--- config.mk ---
export PLATFORM = ihp-sg13g2
export DESIGN_NAME = program_loader
export DESIGN_NICKNAME = d
export VERILOG_FILES = /design/src/rtl/risc_spm_pkg.sv /design/src/rtl/load_checksum.sv /design/src/rtl/program_loader.sv
export SDC_FILE = /design/constraint.sdc
export NUM_CORES = 1
export LEC_CHECK = 0
export CORE_MARGIN = 24
export CORE_UTILIZATION = 30
export CTS_BUF_LIST = sg13g2_buf_4 sg13g2_buf_8 sg13g2_buf_16
export DETAILED_ROUTE_END_ITERATION = 16
export DONT_BUFFER_PORTS = 1
export GPL_ROUTABILITY_DRIVEN = 0
export PLACE_DENSITY = 0.48
export SYNTH_ARGS = -nofsm -noshare
export SYNTH_HDL_FRONTEND = slang
export SYNTH_SLANG_ARGS = --single-unit
--- constraint.sdc ---
create_clock -name clk -period 2.28 [get_ports clk]
set_clock_uncertainty 0.2 [all_clocks]
set_input_delay 0.456 -clock clk [delete_from_list [all_inputs] [get_ports clk]]
set_output_delay 0.456 -clock clk [all_outputs]
set_load 0.005 [all_outputs]
--- src/rtl/risc_spm_pkg.sv ---
// Shared RISC_SPM constants and loader state encoding.
// Used by the program loader and its checksum accumulator.
package risc_spm_pkg;

  localparam int word_size   = 8;
  localparam int memory_size = 256;

  localparam logic [word_size-1:0] CSUM_OK = 8'h00;

  typedef enum logic [2:0] {
    S_LEN,
    S_DATA,
    S_WR,
    S_CHK,
    S_CSUM,
    S_RUN,
    S_ERR
  } load_state_t;

  // LEN of 0 encodes a full image, so the last index wraps to 8'hFF.
  function automatic logic [word_size-1:0] last_index(
    input logic [word_size-1:0] len
  );
    return len - 8'd1;
  endfunction

endpackage

--- src/rtl/load_checksum.sv ---
// 8-bit carry-discarding frame accumulator for the program loader.
// zero reports whether the sum including this cycle's byte is CSUM_OK.
module load_checksum
  import risc_spm_pkg::*;
(
  input  logic                 clk,
  input  logic                 rst,
  input  logic                 clr,
  input  logic                 add,
  input  logic [word_size-1:0] din,
  output logic                 zero
);

  logic [word_size-1:0] sum;
  logic [word_size-1:0] base;
  logic [word_size-1:0] nxt;

  assign base = clr ? '0 : sum;
  assign nxt  = add ? base + din : base;
  assign zero = (nxt == CSUM_OK);

  always_ff @(posedge clk) begin
    if (rst) begin
      sum <= '0;
    end else begin
      sum <= nxt;
    end
  end

endmodule

--- src/rtl/program_loader.sv ---
// Boot loader: LEN/DATA/CSUM byte stream into SRAM, then releases the CPU.
// Optional read-back verify is enabled by defining LOADER_VERIFY_EN.
module program_loader
  import risc_spm_pkg::*;
(
  input  logic                 clk,
  input  logic                 rst,
  input  logic                 in_valid,
  input  logic [word_size-1:0] in_data,
  output logic                 in_ready,
  output logic [word_size-1:0] mem_address,
  output logic [word_size-1:0] mem_data,
  output logic                 mem_write,
  input  logic [word_size-1:0] mem_word,
  output logic                 mem_sel,
  output logic                 cpu_rst,
  output logic                 done,
  output logic                 error
);

  load_state_t state;

  logic [word_size-1:0] idx;
  logic [word_size-1:0] last_idx;
  logic                 last_q;
  logic                 accept;
  logic                 is_last;
  logic                 take;
  logic                 csum_take;
  logic                 ck_clr;
  logic                 ck_zero;
  logic                 word_bad;

`ifdef LOADER_VERIFY_EN
  localparam bit verify = 1'b1;
  assign word_bad = (mem_word != mem_data);
`else
  localparam bit verify = 1'b0;
  logic unused_word;
  assign unused_word = ^mem_word;
  assign word_bad    = 1'b0;
`endif

  assign accept  = in_valid & in_ready;
  assign is_last = (idx == last_idx);
  assign ck_clr  = accept & (state == S_LEN);

  // Full-rate mode lets S_WR accept the next data byte or the CSUM byte.
  assign take = accept & (
    (state == S_DATA) |
    (!verify & (state == S_WR) & ~last_q)
  );
  assign csum_take = accept & (
    (state == S_CSUM) |
    (!verify & (state == S_WR) & last_q)
  );

  load_checksum u_ck (
    .clk  (clk),
    .rst  (rst),
    .clr  (ck_clr),
    .add  (accept),
    .din  (in_data),
    .zero (ck_zero)
  );

  always_ff @(posedge clk) begin
    if (rst) begin
      state       <= S_LEN;
      in_ready    <= 1'b1;
      mem_address <= '0;
      mem_data    <= '0;
      mem_write   <= 1'b0;
      mem_sel     <= 1'b1;
      cpu_rst     <= 1'b0;
      done        <= 1'b0;
      error       <= 1'b0;
      idx         <= '0;
      last_idx    <= '0;
      last_q      <= 1'b0;
    end else begin
      if (take) begin
        mem_address <= idx;
        mem_data    <= in_data;
        mem_write   <= 1'b1;
        last_q      <= is_last;
      end

      unique case (state)
        S_LEN: begin
          if (accept) begin
            last_idx <= last_index(in_data);
            idx      <= '0;
            state    <= S_DATA;
          end
        end
        S_DATA: begin
          if (take) begin
            state <= S_WR;
            if (verify) begin
              in_ready <= 1'b0;
            end else if (!is_last) begin
              idx <= idx + 8'd1;
            end
          end
        end
        S_WR: begin
          if (verify) begin
            mem_write <= 1'b0;
            state     <= S_CHK;
          end else if (csum_take) begin
            mem_write <= 1'b0;
          end else if (take) begin
            if (!is_last) begin
              idx <= idx + 8'd1;
            end
          end else begin
            mem_write <= 1'b0;
            state     <= last_q ? S_CSUM : S_DATA;
          end
        end
        S_CHK: begin
          if (word_bad) begin
            state <= S_ERR;
            error <= 1'b1;
          end else begin
            in_ready <= 1'b1;
            if (last_q) begin
              state <= S_CSUM;
            end else begin
              idx   <= idx + 8'd1;
              state <= S_DATA;
            end
          end
        end
        S_CSUM: begin
        end
        S_RUN: begin
        end
        S_ERR: begin
        end
        default: begin
          state    <= S_ERR;
          error    <= 1'b1;
          in_ready <= 1'b0;
        end
      endcase

      // Frame close: the CSUM byte decides between run and error.
      if (csum_take) begin
        in_ready  <= 1'b0;
        mem_write <= 1'b0;
        if (ck_zero) begin
          state   <= S_RUN;
          mem_sel <= 1'b0;
          cpu_rst <= 1'b1;
          done    <= 1'b1;
        end else begin
          state <= S_ERR;
          error <= 1'b1;
        end
      end
    end
  end

endmodule

Word-level counts from Yosys, hierarchy flattened
Cells that the tools add are included.

storage, ports and cells
  input bits = 19
  bits in registers = 49
  word-level logic and storage cells = 73
  output and inout bits = 22

operators by class
  reductions and logical operators = 11
  equal/unequal tests = 15
  add/sub/neg operators = 3
  bitwise gates (word level) = 9
  mux-type cells = 23

operator list
  kind                                                                    number
  8-bit 2-to-1 mux                                                        7
  8-bit one-hot mux with 4 select lines                                   1
  3-bit 2-to-1 mux                                                        5
  3-bit one-hot mux with 5 select lines                                   1
  3-bit equality test (second input constant)                             3
  3-bit != test (second input constant)                                   3
  8-bit by 1-bit adder with 8-bit output (second input constant)          1
  8-bit adder                                                             1
  8-bit equality test                                                     1
  8-bit zero test                                                         1
  4-bit AND reduction                                                     2
  8-bit by 1-bit subtractor with 8-bit output (second input constant)     1
  1-bit 2-to-1 mux                                                        7
  7-bit OR reduction                                                      1
  1-bit bitwise AND                                                       6
  3-bit by 2-bit equality test with 1-bit output (second input constant)  2
  2-bit != test (second input constant)                                   3
  6-bit OR reduction                                                      1
  2-bit by 1-bit != test with 1-bit output (second input constant)        2
  2-bit AND reduction                                                     2
  4-bit nonzero test                                                      1
  3-bit by 1-bit equality test with 1-bit output (second input constant)  1
  3-bit zero test                                                         1
  3-bit OR reduction                                                      1
  5 further kinds                                                         6

Depth between registers and ports, before layout
Gate-level depths: netlist of the first run.

  word-level depth = 8
  depth in mapped cells = 11
  gate-level depth less buffers = 8

Cells and area by module
From an unflattened synthesis of the first run, not the netlist that was laid out.

second synthesis, totals
  cells, all modules = 395
  area, all modules = 5,706.1 um^2

by module, submodules not included
  module          cells an instance  area each (um^2)  times used  sequential area each (um^2)
  program_loader  245                3,911.8           1           2,008.5
  load_checksum   150                1,794.3           1           391.9

Worst setup path after synthesis of the first run
No wires, ideal clock.

  path kind = input to register
  from = in in_data[0]
  to = reg mem_sel
  data arrival time = 1.781 ns
  stages = 11
  data required time = 1.961 ns
  library setup time = 0.119 ns
  buffers on the path = 3
  path slack = 0.179 ns
  cells stage by stage = buf_16 -> a22oi_1 -> o21ai_1 -> a221oi_1 -> buf_4 -> a21o_2 -> buf_8 -> a221oi_1 -> nor4_2 -> nand4_1 -> a21o_1

between the ends
  longest elaborated chain between the ends = 4

ends and longest elaborated chain
  element                        line                   source
  start, declared                program_loader.sv:9    input logic [word_size-1:0] in_data,
  8-bit adder                    load_checksum.sv:19    assign nxt = add ? base + din : base;
  8-bit 2-to-1 mux               load_checksum.sv:19
  8-bit zero test                load_checksum.sv:20    assign zero = (nxt == CSUM_OK);
  2-bit AND reduction (no line)  -
  end signal, assigned           program_loader.sv:74   mem_sel <= 1'b1;
  end signal, assigned           program_loader.sv:155  mem_sel <= 1'b0;
  end, declared                  program_loader.sv:15   output logic mem_sel,

No other way between the ends.
A chain may end at the register's enable or synchronous reset.

Worst setup path in the final report of the first run
  from = in in_data[1]
  to = reg mem_sel

Same word-level chain as after synthesis.

==> results of run 1 <==
[per-layer routing]
| layer | vias up | share of wire, % | global-route usage, % |
|---|---|---|---|
| Metal4 | 0 | 1.8 | 0 |
| Metal2 | 1295 | 51 | 10.40 |
| Metal1 | 1582 | - | - |
| Metal3 | 58 | 47 | 7.825 |
| Metal5 | - | 0 | 0 |
[repair_timing]
| action | 4_1_cts | 5_1_grt |
|---|---|---|
| setup buffers | 0 | 2 |
| hold buffers | 0 | 0 |
| resized for setup | 0 | 0 |
| setup endpoints to repair | 0 | 3 |
[placed cells by master (no fill, tap or decap), types with 7 or more instances in the layout]
cell,count
buf_1,25
a221oi_1,9
a21o_1,13
nand2_1,65
nand4_1,13
tiehi,49
nor2_1,32
a21oi_1,46
inv_1,18
nor3_1,12
or2_1,8
nand2b_1,7
xnor2_1,16
o21ai_1,39
buf_8,9
and2_1,20
nand3_1,11
dfrbpq_1,49
[power groups by stage]
| stage | combinational [mW] | clock (mW) | sequential [mW] |
|---|---|---|---|
| final | 0.280 | 0.534 | 1.24 |
| after global routing | 0.319 | 0.581 | 1.25 |
| after CTS | 0.279 | 0.552 | 1.25 |
| after detailed placement | 0.277 | 0 | 1.26 |
| after global placement | 0.275 | 0 | 1.26 |
| after floorplan | 0.273 | 0 | 1.24 |
[cell families after synthesis]
group                  count (synthesis)  share of synthesized area (%)
flip-flops                            49                          38.35
other                                  1                         0.1159
AO/OA/AOI/OAI                        114                          18.32
AND/OR/NAND/NOR                      199                          28.17
buffers and inverters                 55                          10.00
multiplexers                           3                         0.8696
XOR/XNOR                              18                          4.174
[sequential cells by signal, summed over array words and instances, names as in the netlist, 3 cells and up]
name,count
idx,8
state,3
mem_address,8
u_ck.sum,8
last_idx,8
mem_data,8
[how the worst min path moves through the flow]
stage | slack [ps] | endpoint | startpoint
final | 100 | mem_data[1] | mem_data[1]
after global routing | 130 | last_idx[1] | last_idx[1]
after CTS | 120 | mem_data[1] | mem_data[1]
after detailed placement | 110 | last_idx[7] | last_idx[7]
after global placement | 100 | last_idx[1] | last_idx[1]
after floorplan | 80 | done | done
[final cells by class]
cell class	instances	area, um^2	share of cell area (%)
Clock buffer	9	212.3	3.251
Clock inverter	7	38.10	0.5835
Inverter	11	59.88	0.9169
Multi-Input combinational cell	334	3226	49.40
Sequential cell	49	2400	36.76
Tie cell	49	355.6	5.446
Timing Repair Buffer	30	237.7	3.640
[through the flow]
step	util (%)	cell area [um^2]
after floorplan	-	6608
after global placement	31.10	6263
after detailed placement	31.10	6263
after CTS	32.34	6514
after global routing	32.42	6530
final	32.42	6530
[worst register-to-register path: stages (launching register included)]
cell and delay [ps]:
dfrbpq_1 250, a22oi_1 130, o21ai_1 140, a221oi_1 160, buf_2 130, buf_1 100
nand4_1 50, and4_1 190, and4_2 190, nand4_1 140, buf_1 130, a21o_1 120
==> impl_metrics.ini, run 1 <==
[worst_hold_path]
min_path_type = reg -> reg
holdPathStages = 2

[drt]
drt_iter0_markers = 137
wirelength_um = 11940
viasPerCell = 6.002
wl_metal4_um = 213
antenna_left = 0
vias = 2935
wl_metal2_um = 6074
first_pass_iters = 4
drc = 0
wl_metal3_um = 5656
wl_per_cell_um = 24.42

[timing]
fin_crit_ps = 2045
fmax_ghz = 0.4889
setup_violations = 0
rsz0062_at_grt = no
holdWs_ps = 104.5
fin_crit_sh_pct = 89.71
final_max_slew_viol_count = 0
worstMarginPinSlew_ps = 471.6
setup_slack_ps = 234.6
tns_ps = 0
drv_fanout = 0
hold_viol = 0
max_slew_margin_pct = 81.19

[floorplanning]
dieWidth_um = 192.5
start_util_pct = 31.08
die_area_um2 = 37040
core_um2 = 20140
tapCellCount = 0
num_rows = 37
die_height_um = 192.5
ios = 41

[setup_path]
endpoint = mem_sel
critPathRequiredTime_ps = 2140
r2r-end = mem_sel
r2r_start = u_ck.sum[0]
critPathTopFamily = simple AND/OR/NAND/NOR gates
worstSetupPathType = in -> reg
max_stage_delay_ps = 260
path_depth = 10
r2r_slack_ps = 250
critPathLaunch = in_data[1]
path_buf_inv = 2
slowest_stage = a221oi_1
crit_chain = nor2_1, o21ai_1, a221oi_1, buf_2, xor2_1, or3_2, and3_2, nand4_1, buf_1, a21o_1
cp-start-kind = primary input
path_max_fanout = 14
cp_data_arrival_time_ps = 1910
rr_worst_depth = 11
worstSetupEndpointType = register

[power_and_ir_drop]
comb_power_share_pct = 13.6
seqPwrFrac_pct = 60.5
p_switching_uw = 428.4
p_clk_share_pct = 25.9
power.leakage_nw = 864.9
p_per_area_nw_per_um2 = 315.4
ir_worst_vdd_mv = 5.783
intPower_mw = 1.630
power_mw = 2.059
switching_share_pct = 20.80

[global_routing]
grtUsageTotal_pct = 4.496
grt-ovfl-total = 0
grt_first_pass_wirelength_um = 18960
grt_max_degree = 44
antenna_found_initial = 0
first_global_vias = 3005

[final_layout]
layoutNonFillerInstCount = 489
diodes = 0
nets = 503
drive_above_1_share_pct = 5.317
area_growth_pct = 4.319
filler_cell_count = 1367

[synthesis]
yosys.area.top_type = dfrbpq_1
syn_area_per_cell_um2 = 14.26
netlist.area_leader.share_pct = 38.35
ys_top_cells_by_count = 65 x nand2_1, 49 x dfrbpq_1, 46 x a21oi_1
ys_seq_elements = 49
netlist_area_um2 = 6260
ys_seq_area_share_pct = 38.35
ys_warn_count = 1
netlist_instances = 439
yosysUniqueCellTypes = 40
yosysMostFrequentCell = nand2_1
synth_ff_type = dfrbpq_1
netlist_top_cells_area = dfrbpq_1 38%, nand2_1 7.5%, a21oi_1 6.7%, o21ai_1 5.7%, nor2_1 3.7%

[placement]
dp.cells = 471
dp_worst_setup_slack_ps = -46.74
io_buffers = 0
hpwl_um = 9178

[clock_tree]
ctsRootBufferMaster = buf_8
clk_path_buf_depth = 2
htree_levels = 3
cts_buffers = 9
clock-sinks = 49
insertion_delay_ps = 180
cts_tree = done
clk_pin_slew_ps = 30

[run_status]
status = finished, final reports clean

[job]
maxCapViolations = 0
No activity file was read; power rests on OpenSTA's default activity.
==> run 2, diff against run 1 <==
--- a/config.mk
+++ b/config.mk
@@ -6,4 +6,5 @@
 export NUM_CORES = 1
 export LEC_CHECK = 0
+export ABC_AREA = 1
 export CORE_MARGIN = 24
 export CORE_UTILIZATION = 30
@@ -12,5 +13,6 @@
 export DONT_BUFFER_PORTS = 1
 export GPL_ROUTABILITY_DRIVEN = 0
-export PLACE_DENSITY = 0.48
+export PLACE_DENSITY = 0.49
+export SKIP_LAST_GASP = 1
 export SYNTH_ARGS = -nofsm -noshare
 export SYNTH_HDL_FRONTEND = slang
==> constraint.sdc (replaced) <==
create_clock -name clk -period 2.28 [get_ports clk]
set_clock_uncertainty 0.2 [all_clocks]
set_input_delay 0.456 -clock clk [delete_from_list [all_inputs] [get_ports clk]]
set_output_delay 0.456 -clock clk [all_outputs]
set_load 0.1 [all_outputs]
==> impl_metrics.ini, run 2 <==
[final_layout]
drive_above_1_share_pct = 7.769
seqCellArea_um2 = 2400
layout_common_cells = 51 x a21oi_1, 49 x dfrbpq_1, 49 x tiehi
layoutNonFillerInstCount = 399
diodes = 0
filler_cell_count = 1006
multiInputGateArea_um2 = 2058
nets = 413
area_growth_pct = 14.35
final_common_cell = a21oi_1

[power_and_ir_drop]
p_per_area_nw_per_um2 = 389.4
ir_worst_vdd_mv = 3.773
power_mw = 2.117
power.leakage_nw = 624.5

[setup_path]
worstSetupEndpointType = register
crit_chain = nor2_2, nand2_2, buf_1, nand3_1, o21ai_1, nand2_1, nand2_2, nand2_2, nand2_2, nand2_2, nand2_2, nand2_2, nand2_2, nand2_2, nand3_1, nand4_1, nand2_2, nand3_1, buf_4, a21o_1
path_max_fanout = 7
critPathRequiredTime_ps = 2200
rr_worst_depth = 20
max_stage_delay_ps = 250
cp_data_arrival_time_ps = 1990
cp_common_cell = nand2_2
worstSetupPathType = reg -> reg
r2r_slack_ps = 210
r2r_start = state[0]
slowest_stage = dfrbpq_1
r2r-end = mem_sel
cp-start-kind = register

[floorplanning]
ios = 41
num_rows = 32
die_height_um = 173.9
start_util_pct = 31.26
core_um2 = 15210
tapCellCount = 0
die_area_um2 = 30240
dieWidth_um = 173.9

[clock_tree]
htree_levels = 3
ctsRootBufferMaster = buf_4
cts_tree = done
cts_buffers = 9
clock-sinks = 49
clk_pin_slew_ps = 50
insertion_delay_ps = 240
clk_path_buf_depth = 2
hold_buffers = 0

[timing]
worstMarginPinSlew_ps = 457.4
fin_crit_sh_pct = 90.80
drv_fanout = 0
fmax_ghz = 0.4831
fin_crit_ps = 2070
max_slew_margin_pct = 81.76
final_max_slew_viol_count = 0
rsz0062_at_grt = no
setup_violations = 0
hold_viol = 0

[global_routing]
antenna_found_initial = 0
grtUsageTotal_pct = 4.108
grt-ovfl-total = 0
grt_max_degree = 17
first_global_vias = 2220
grt_first_pass_wirelength_um = 14220

[worst_hold_path]
min_to = state[1]
holdPathStages = 1
hp-start = rst
min_path_type = in -> reg

[placement]
io_buffers = 0
dp.cells = 376
hpwl_um = 6925

[synthesis]
netlist.area_leader.share_pct = 50.48
netlist_instances = 316
yosys.area.top_type = dfrbpq_1
ys_seq_elements = 49
ys_seq_area_share_pct = 50.48
ys_top_cells_by_count = 51 x a21oi_1, 49 x dfrbpq_1, 36 x inv_1
ys_warn_count = 1
netlist_top_cells_area = dfrbpq_1 50%, a21oi_1 9.7%, o21ai_1 6.3%, nor2_1 4.7%, inv_1 4.1%
yosysUniqueCellTypes = 27
netlist_area_um2 = 4756
synth_ff_type = dfrbpq_1
syn_area_per_cell_um2 = 15.05
yosysMostFrequentCell = a21oi_1

[drt]
vias = 2119
drt_iter0_markers = 87
first_pass_iters = 4
wirelength_um = 8847
viasPerCell = 5.311
drc = 0
wl_per_cell_um = 22.17
antenna_left = 0

[run_status]
status = finished, final reports clean

[job]
maxCapViolations = 0
## run 2: cell count changes after synthesis, moves of 7 or more
cell	delta
or2_1	-8
nand2_2	+10
buf_8	-7
a221oi_1	-7
nand4_1	-11
buf_1	-18
a21o_1	-12
nand2_1	-41
xor2_1	+7
inv_1	+25
and2_1	-16
## run 2: logic make-up after synthesis
logic type,share of synthesized area [%]
mux,0.3815
simple gates,19.34
flops,50.48
xor+xnor,5.799
buf+inv,6.181
compound gates,17.66
other cells,0.1526
## run 2: routing by layer
metal	global-route usage [%]	wire length, um
Metal5	0	0
Metal4	0	37
Metal3	6.568	3924
Metal2	10.26	4885
## run 2: critical path, delay by kind of cell (launching register included)
family,cells,cell delay (ps)
and+or+nand+nor,16,1090
DFF,1,250
AOI/OAI and AO/OA,2,240
buffers and inverters,2,180
## run 2: how the worst max path moves through the flow
stage / start / to / cells after the start
floorplan: in_ready / mem_sel / 21
global placement: in_valid / mem_sel / 17
detailed placement: in_valid / mem_sel / 17
CTS: state[1] / mem_sel / 16
global route: state[0] / state[1] / 22
finish: state[0] / mem_sel / 20
## run 2: timing repair
item	in CTS	in global routing
setup buffers	0	7
gates resized for setup	0	1
endpoints found under the setup margin	0	4
## run 2: report_power, final
| part | total (mW) | internal (mW) | switching, mW |
|---|---|---|---|
| logic | 0.289 | 0.111 | 0.178 |
| registers | 1.46 | 1.27 | 0.188 |
| clock network | 0.367 | 0.155 | 0.211 |
| total | 2.12 | 1.54 | 0.577 |
## run 2: final cells by class
| cell class | count | area share, % |
|---|---|---|
| clock buffers | 9 | 2.402 |
| clock inverters | 7 | 0.7007 |
| inverters | 37 | 3.804 |
| multi-input cells | 217 | 37.84 |
| flip-flops and latches | 49 | 44.14 |
| tie cells | 49 | 6.540 |
| repair buffers | 31 | 4.571 |
## run 2: per-stage QoR
stage	area [um^2]	util, %	setup slack, ps	TNS [ps]	hold slack (ps)
detailed placement	5207	34.23	-68.23	-190.8	123.9
finish	5438	35.75	209.8	0	69.29
global placement	5207	34.23	-20.14	-20.68	119.3
floorplan	5104	-	23.45	0	82.30
CTS	5376	35.34	70.88	0	69.53
global route	5438	35.75	22.54	0	57.66
==> run 3, diff against run 2 <==
==> constraint.sdc (replaced) <==
create_clock -name clk -period 2.28 [get_ports clk]
set_clock_uncertainty 0.2 [all_clocks]
set_input_delay 0.114 -clock clk [delete_from_list [all_inputs] [get_ports clk]]
set_output_delay 0.114 -clock clk [all_outputs]
set_load 0.1 [all_outputs]
==> impl_metrics.ini, run 3 (synthesis gave the netlist of run 2 again) <==
[job]
maxCapViolations = 0

[drt]
antenna_left = 0
drc = 0
wirelength_um = 9053
wl_metal2_um = 5196
vias = 2138
first_pass_iters = 4
wl_metal3_um = 3815
wl_metal4_um = 40
wl_per_cell_um = 22.41
drt_iter0_markers = 52
viasPerCell = 5.292

[floorplanning]
tapCellCount = 0
num_rows = 32
core_um2 = 15210
die_height_um = 173.9
ios = 41
die_area_um2 = 30240
start_util_pct = 31.26
dieWidth_um = 173.9

[final_layout]
final_common_cell = a21oi_1
fin_util_pct = 36.62
multiInputGateArea_um2 = 2058
layoutNonFillerInstCount = 404
diodes = 0
seqCellArea_um2 = 2400
drive_above_1_share_pct = 7.426
fin_area_um2 = 5570
area_growth_pct = 17.13
layout_common_cells = 51 x a21oi_1, 49 x dfrbpq_1, 49 x tiehi
nets = 418
filler_cell_count = 1002

[setup_path]
max_stage_delay_ps = 360
slowest_stage = dlygate4sd3_1
cp-start-kind = primary input
critPathLaunch = in_valid
r2r-end = mem_sel
r2r_start = state[2]
path_max_fanout = 7
critPathTopFamily = simple AND/OR/NAND/NOR gates
path_buf_inv = 3
worstSetupEndpointType = register
rr_worst_depth = 18
worstSetupPathType = in -> reg
critPathRequiredTime_ps = 2200
crit_chain = dlygate4sd3_1, nand2_2, nor2b_2, nand2_2, buf_2, nand3_1, nor2b_1, nand2_2, nand2_2, nand2_2, nand2_2, nand2_2, nand2_2, xnor2_1, a21oi_2, nor3_2, nand3_1, buf_4, a21o_1
cp_data_arrival_time_ps = 1990
cp_common_cell = nand2_2
r2r_slack_ps = 220

[clock_tree]
cts_tree = done
insertion_delay_ps = 240
htree_levels = 3
ctsRootBufferMaster = buf_4
clk_pin_slew_ps = 50
clk_path_buf_depth = 2
clock-sinks = 49
cts_buffers = 9

[power_and_ir_drop]
intPower_mw = 1.541
seqPwrFrac_pct = 69.0
ir_worst_vdd_mv = 2.586
switching_share_pct = 27.19
p_switching_uw = 575.5
p_per_area_nw_per_um2 = 380.1
comb_power_share_pct = 14.0
power.leakage_nw = 617.9
p_clk_share_pct = 17.0

[timing]
rsz0062_at_grt = no
fin_crit_sh_pct = 90.84
tns_ps = 0
max_slew_margin_pct = 81.85
setup_violations = 0
worstMarginPinSlew_ps = 455.2
holdWs_ps = 17.62
hold_viol = 0
fmax_ghz = 0.4828
fin_crit_ps = 2071
final_max_slew_viol_count = 0
drv_fanout = 0

[global_routing]
grtUsageTotal_pct = 4.188
grt-ovfl-total = 0
first_global_vias = 2268
antenna_found_initial = 0
grt_max_degree = 17
grt_first_pass_wirelength_um = 14440

[worst_hold_path]
holdPathStages = 5
min_path_type = in -> reg
min_to = u_ck.sum[4]
hp-start = in_data[3]

[placement]
postPlaceCellArea_um2 = 5158
hpwl_um = 6861
dp.cells = 371
io_buffers = 0

[run_status]
status = finished, final reports clean
[run 3: changes by cell type in the layout (fill, tap and decap cells not counted)]
cell / delta
buf_2: +1
buf_4: -2
dlygate4sd3_1: +12
buf_1: -6
[run 3: worst max-delay path by stage]
stage | cells after the start | endpoint | slack, ps
final | 19 | mem_sel | 210
after global placement | 16 | mem_sel | 120
after detailed placement | 16 | mem_sel | 90
after floorplan | 21 | mem_sel | 20
after global routing | 20 | state[1] | 20
after CTS | 16 | mem_sel | 70
[run 3: layout make-up]
cell class / instances / area share (%)
Clock buffer: 9 / 2.345
Clock inverter: 7 / 0.6840
Inverter: 37 / 3.713
Multi-Input combinational cell: 217 / 36.94
Sequential cell: 49 / 43.09
Tie cell: 49 / 6.384
Timing Repair Buffer: 36 / 6.840
[run 3: power by group through the flow]
stage / Combinational (mW) / Sequential [mW] / Clock (mW)
detailed placement: 0.275 / 1.48 / 0
finish: 0.297 / 1.46 / 0.360
global placement: 0.274 / 1.48 / 0
global route: 0.344 / 1.47 / 0.415
floorplan: 0.215 / 1.47 / 0
CTS: 0.297 / 1.46 / 0.378
[run 3: metrics by stage]
step	power (mW)	setup WS (ps)
4_1_cts	2.138	71.17
2_1_floorplan	1.683	23.45
3_5_place_dp	1.757	91.48
6_report	2.117	209.0
3_3_place_gp	1.755	121.3
5_1_grt	2.228	15.11
[run 3: worst reg2reg max path, stage delays in order, from the launching register on]
cell and delay, ps:
dfrbpq_1 210, inv_4 40, nor2b_2 110, nand2_2 110
buf_2 140, nand3_1 70, nor2b_1 160, nand2_2 70
nand2_2 50, nand2_2 50, nand2_2 50, nand2_2 50
nand2_2 50, xnor2_1 100, a21oi_2 80, nor3_2 110
nand3_1 110, buf_4 100, a21o_1 100
[run 3: metal layers]
layer | GRT usage [%] | vias to the layer above | part of all wire, %
Metal2 | 10.62 | 908 | 57
Metal1 | - | 1216 | -
Metal4 | 0 | 0 | 0.44
Metal3 | 6.568 | 14 | 42
Metal5 | 0 | - | 0
[run 3: timing repair]
action / in CTS / in global routing
hold buffers: 12 / 0
hold endpoints to repair: 31 / 0
setup buffers: 0 / 3
endpoints found under the setup margin: 0 / 4
gates resized for setup: 0 / 1
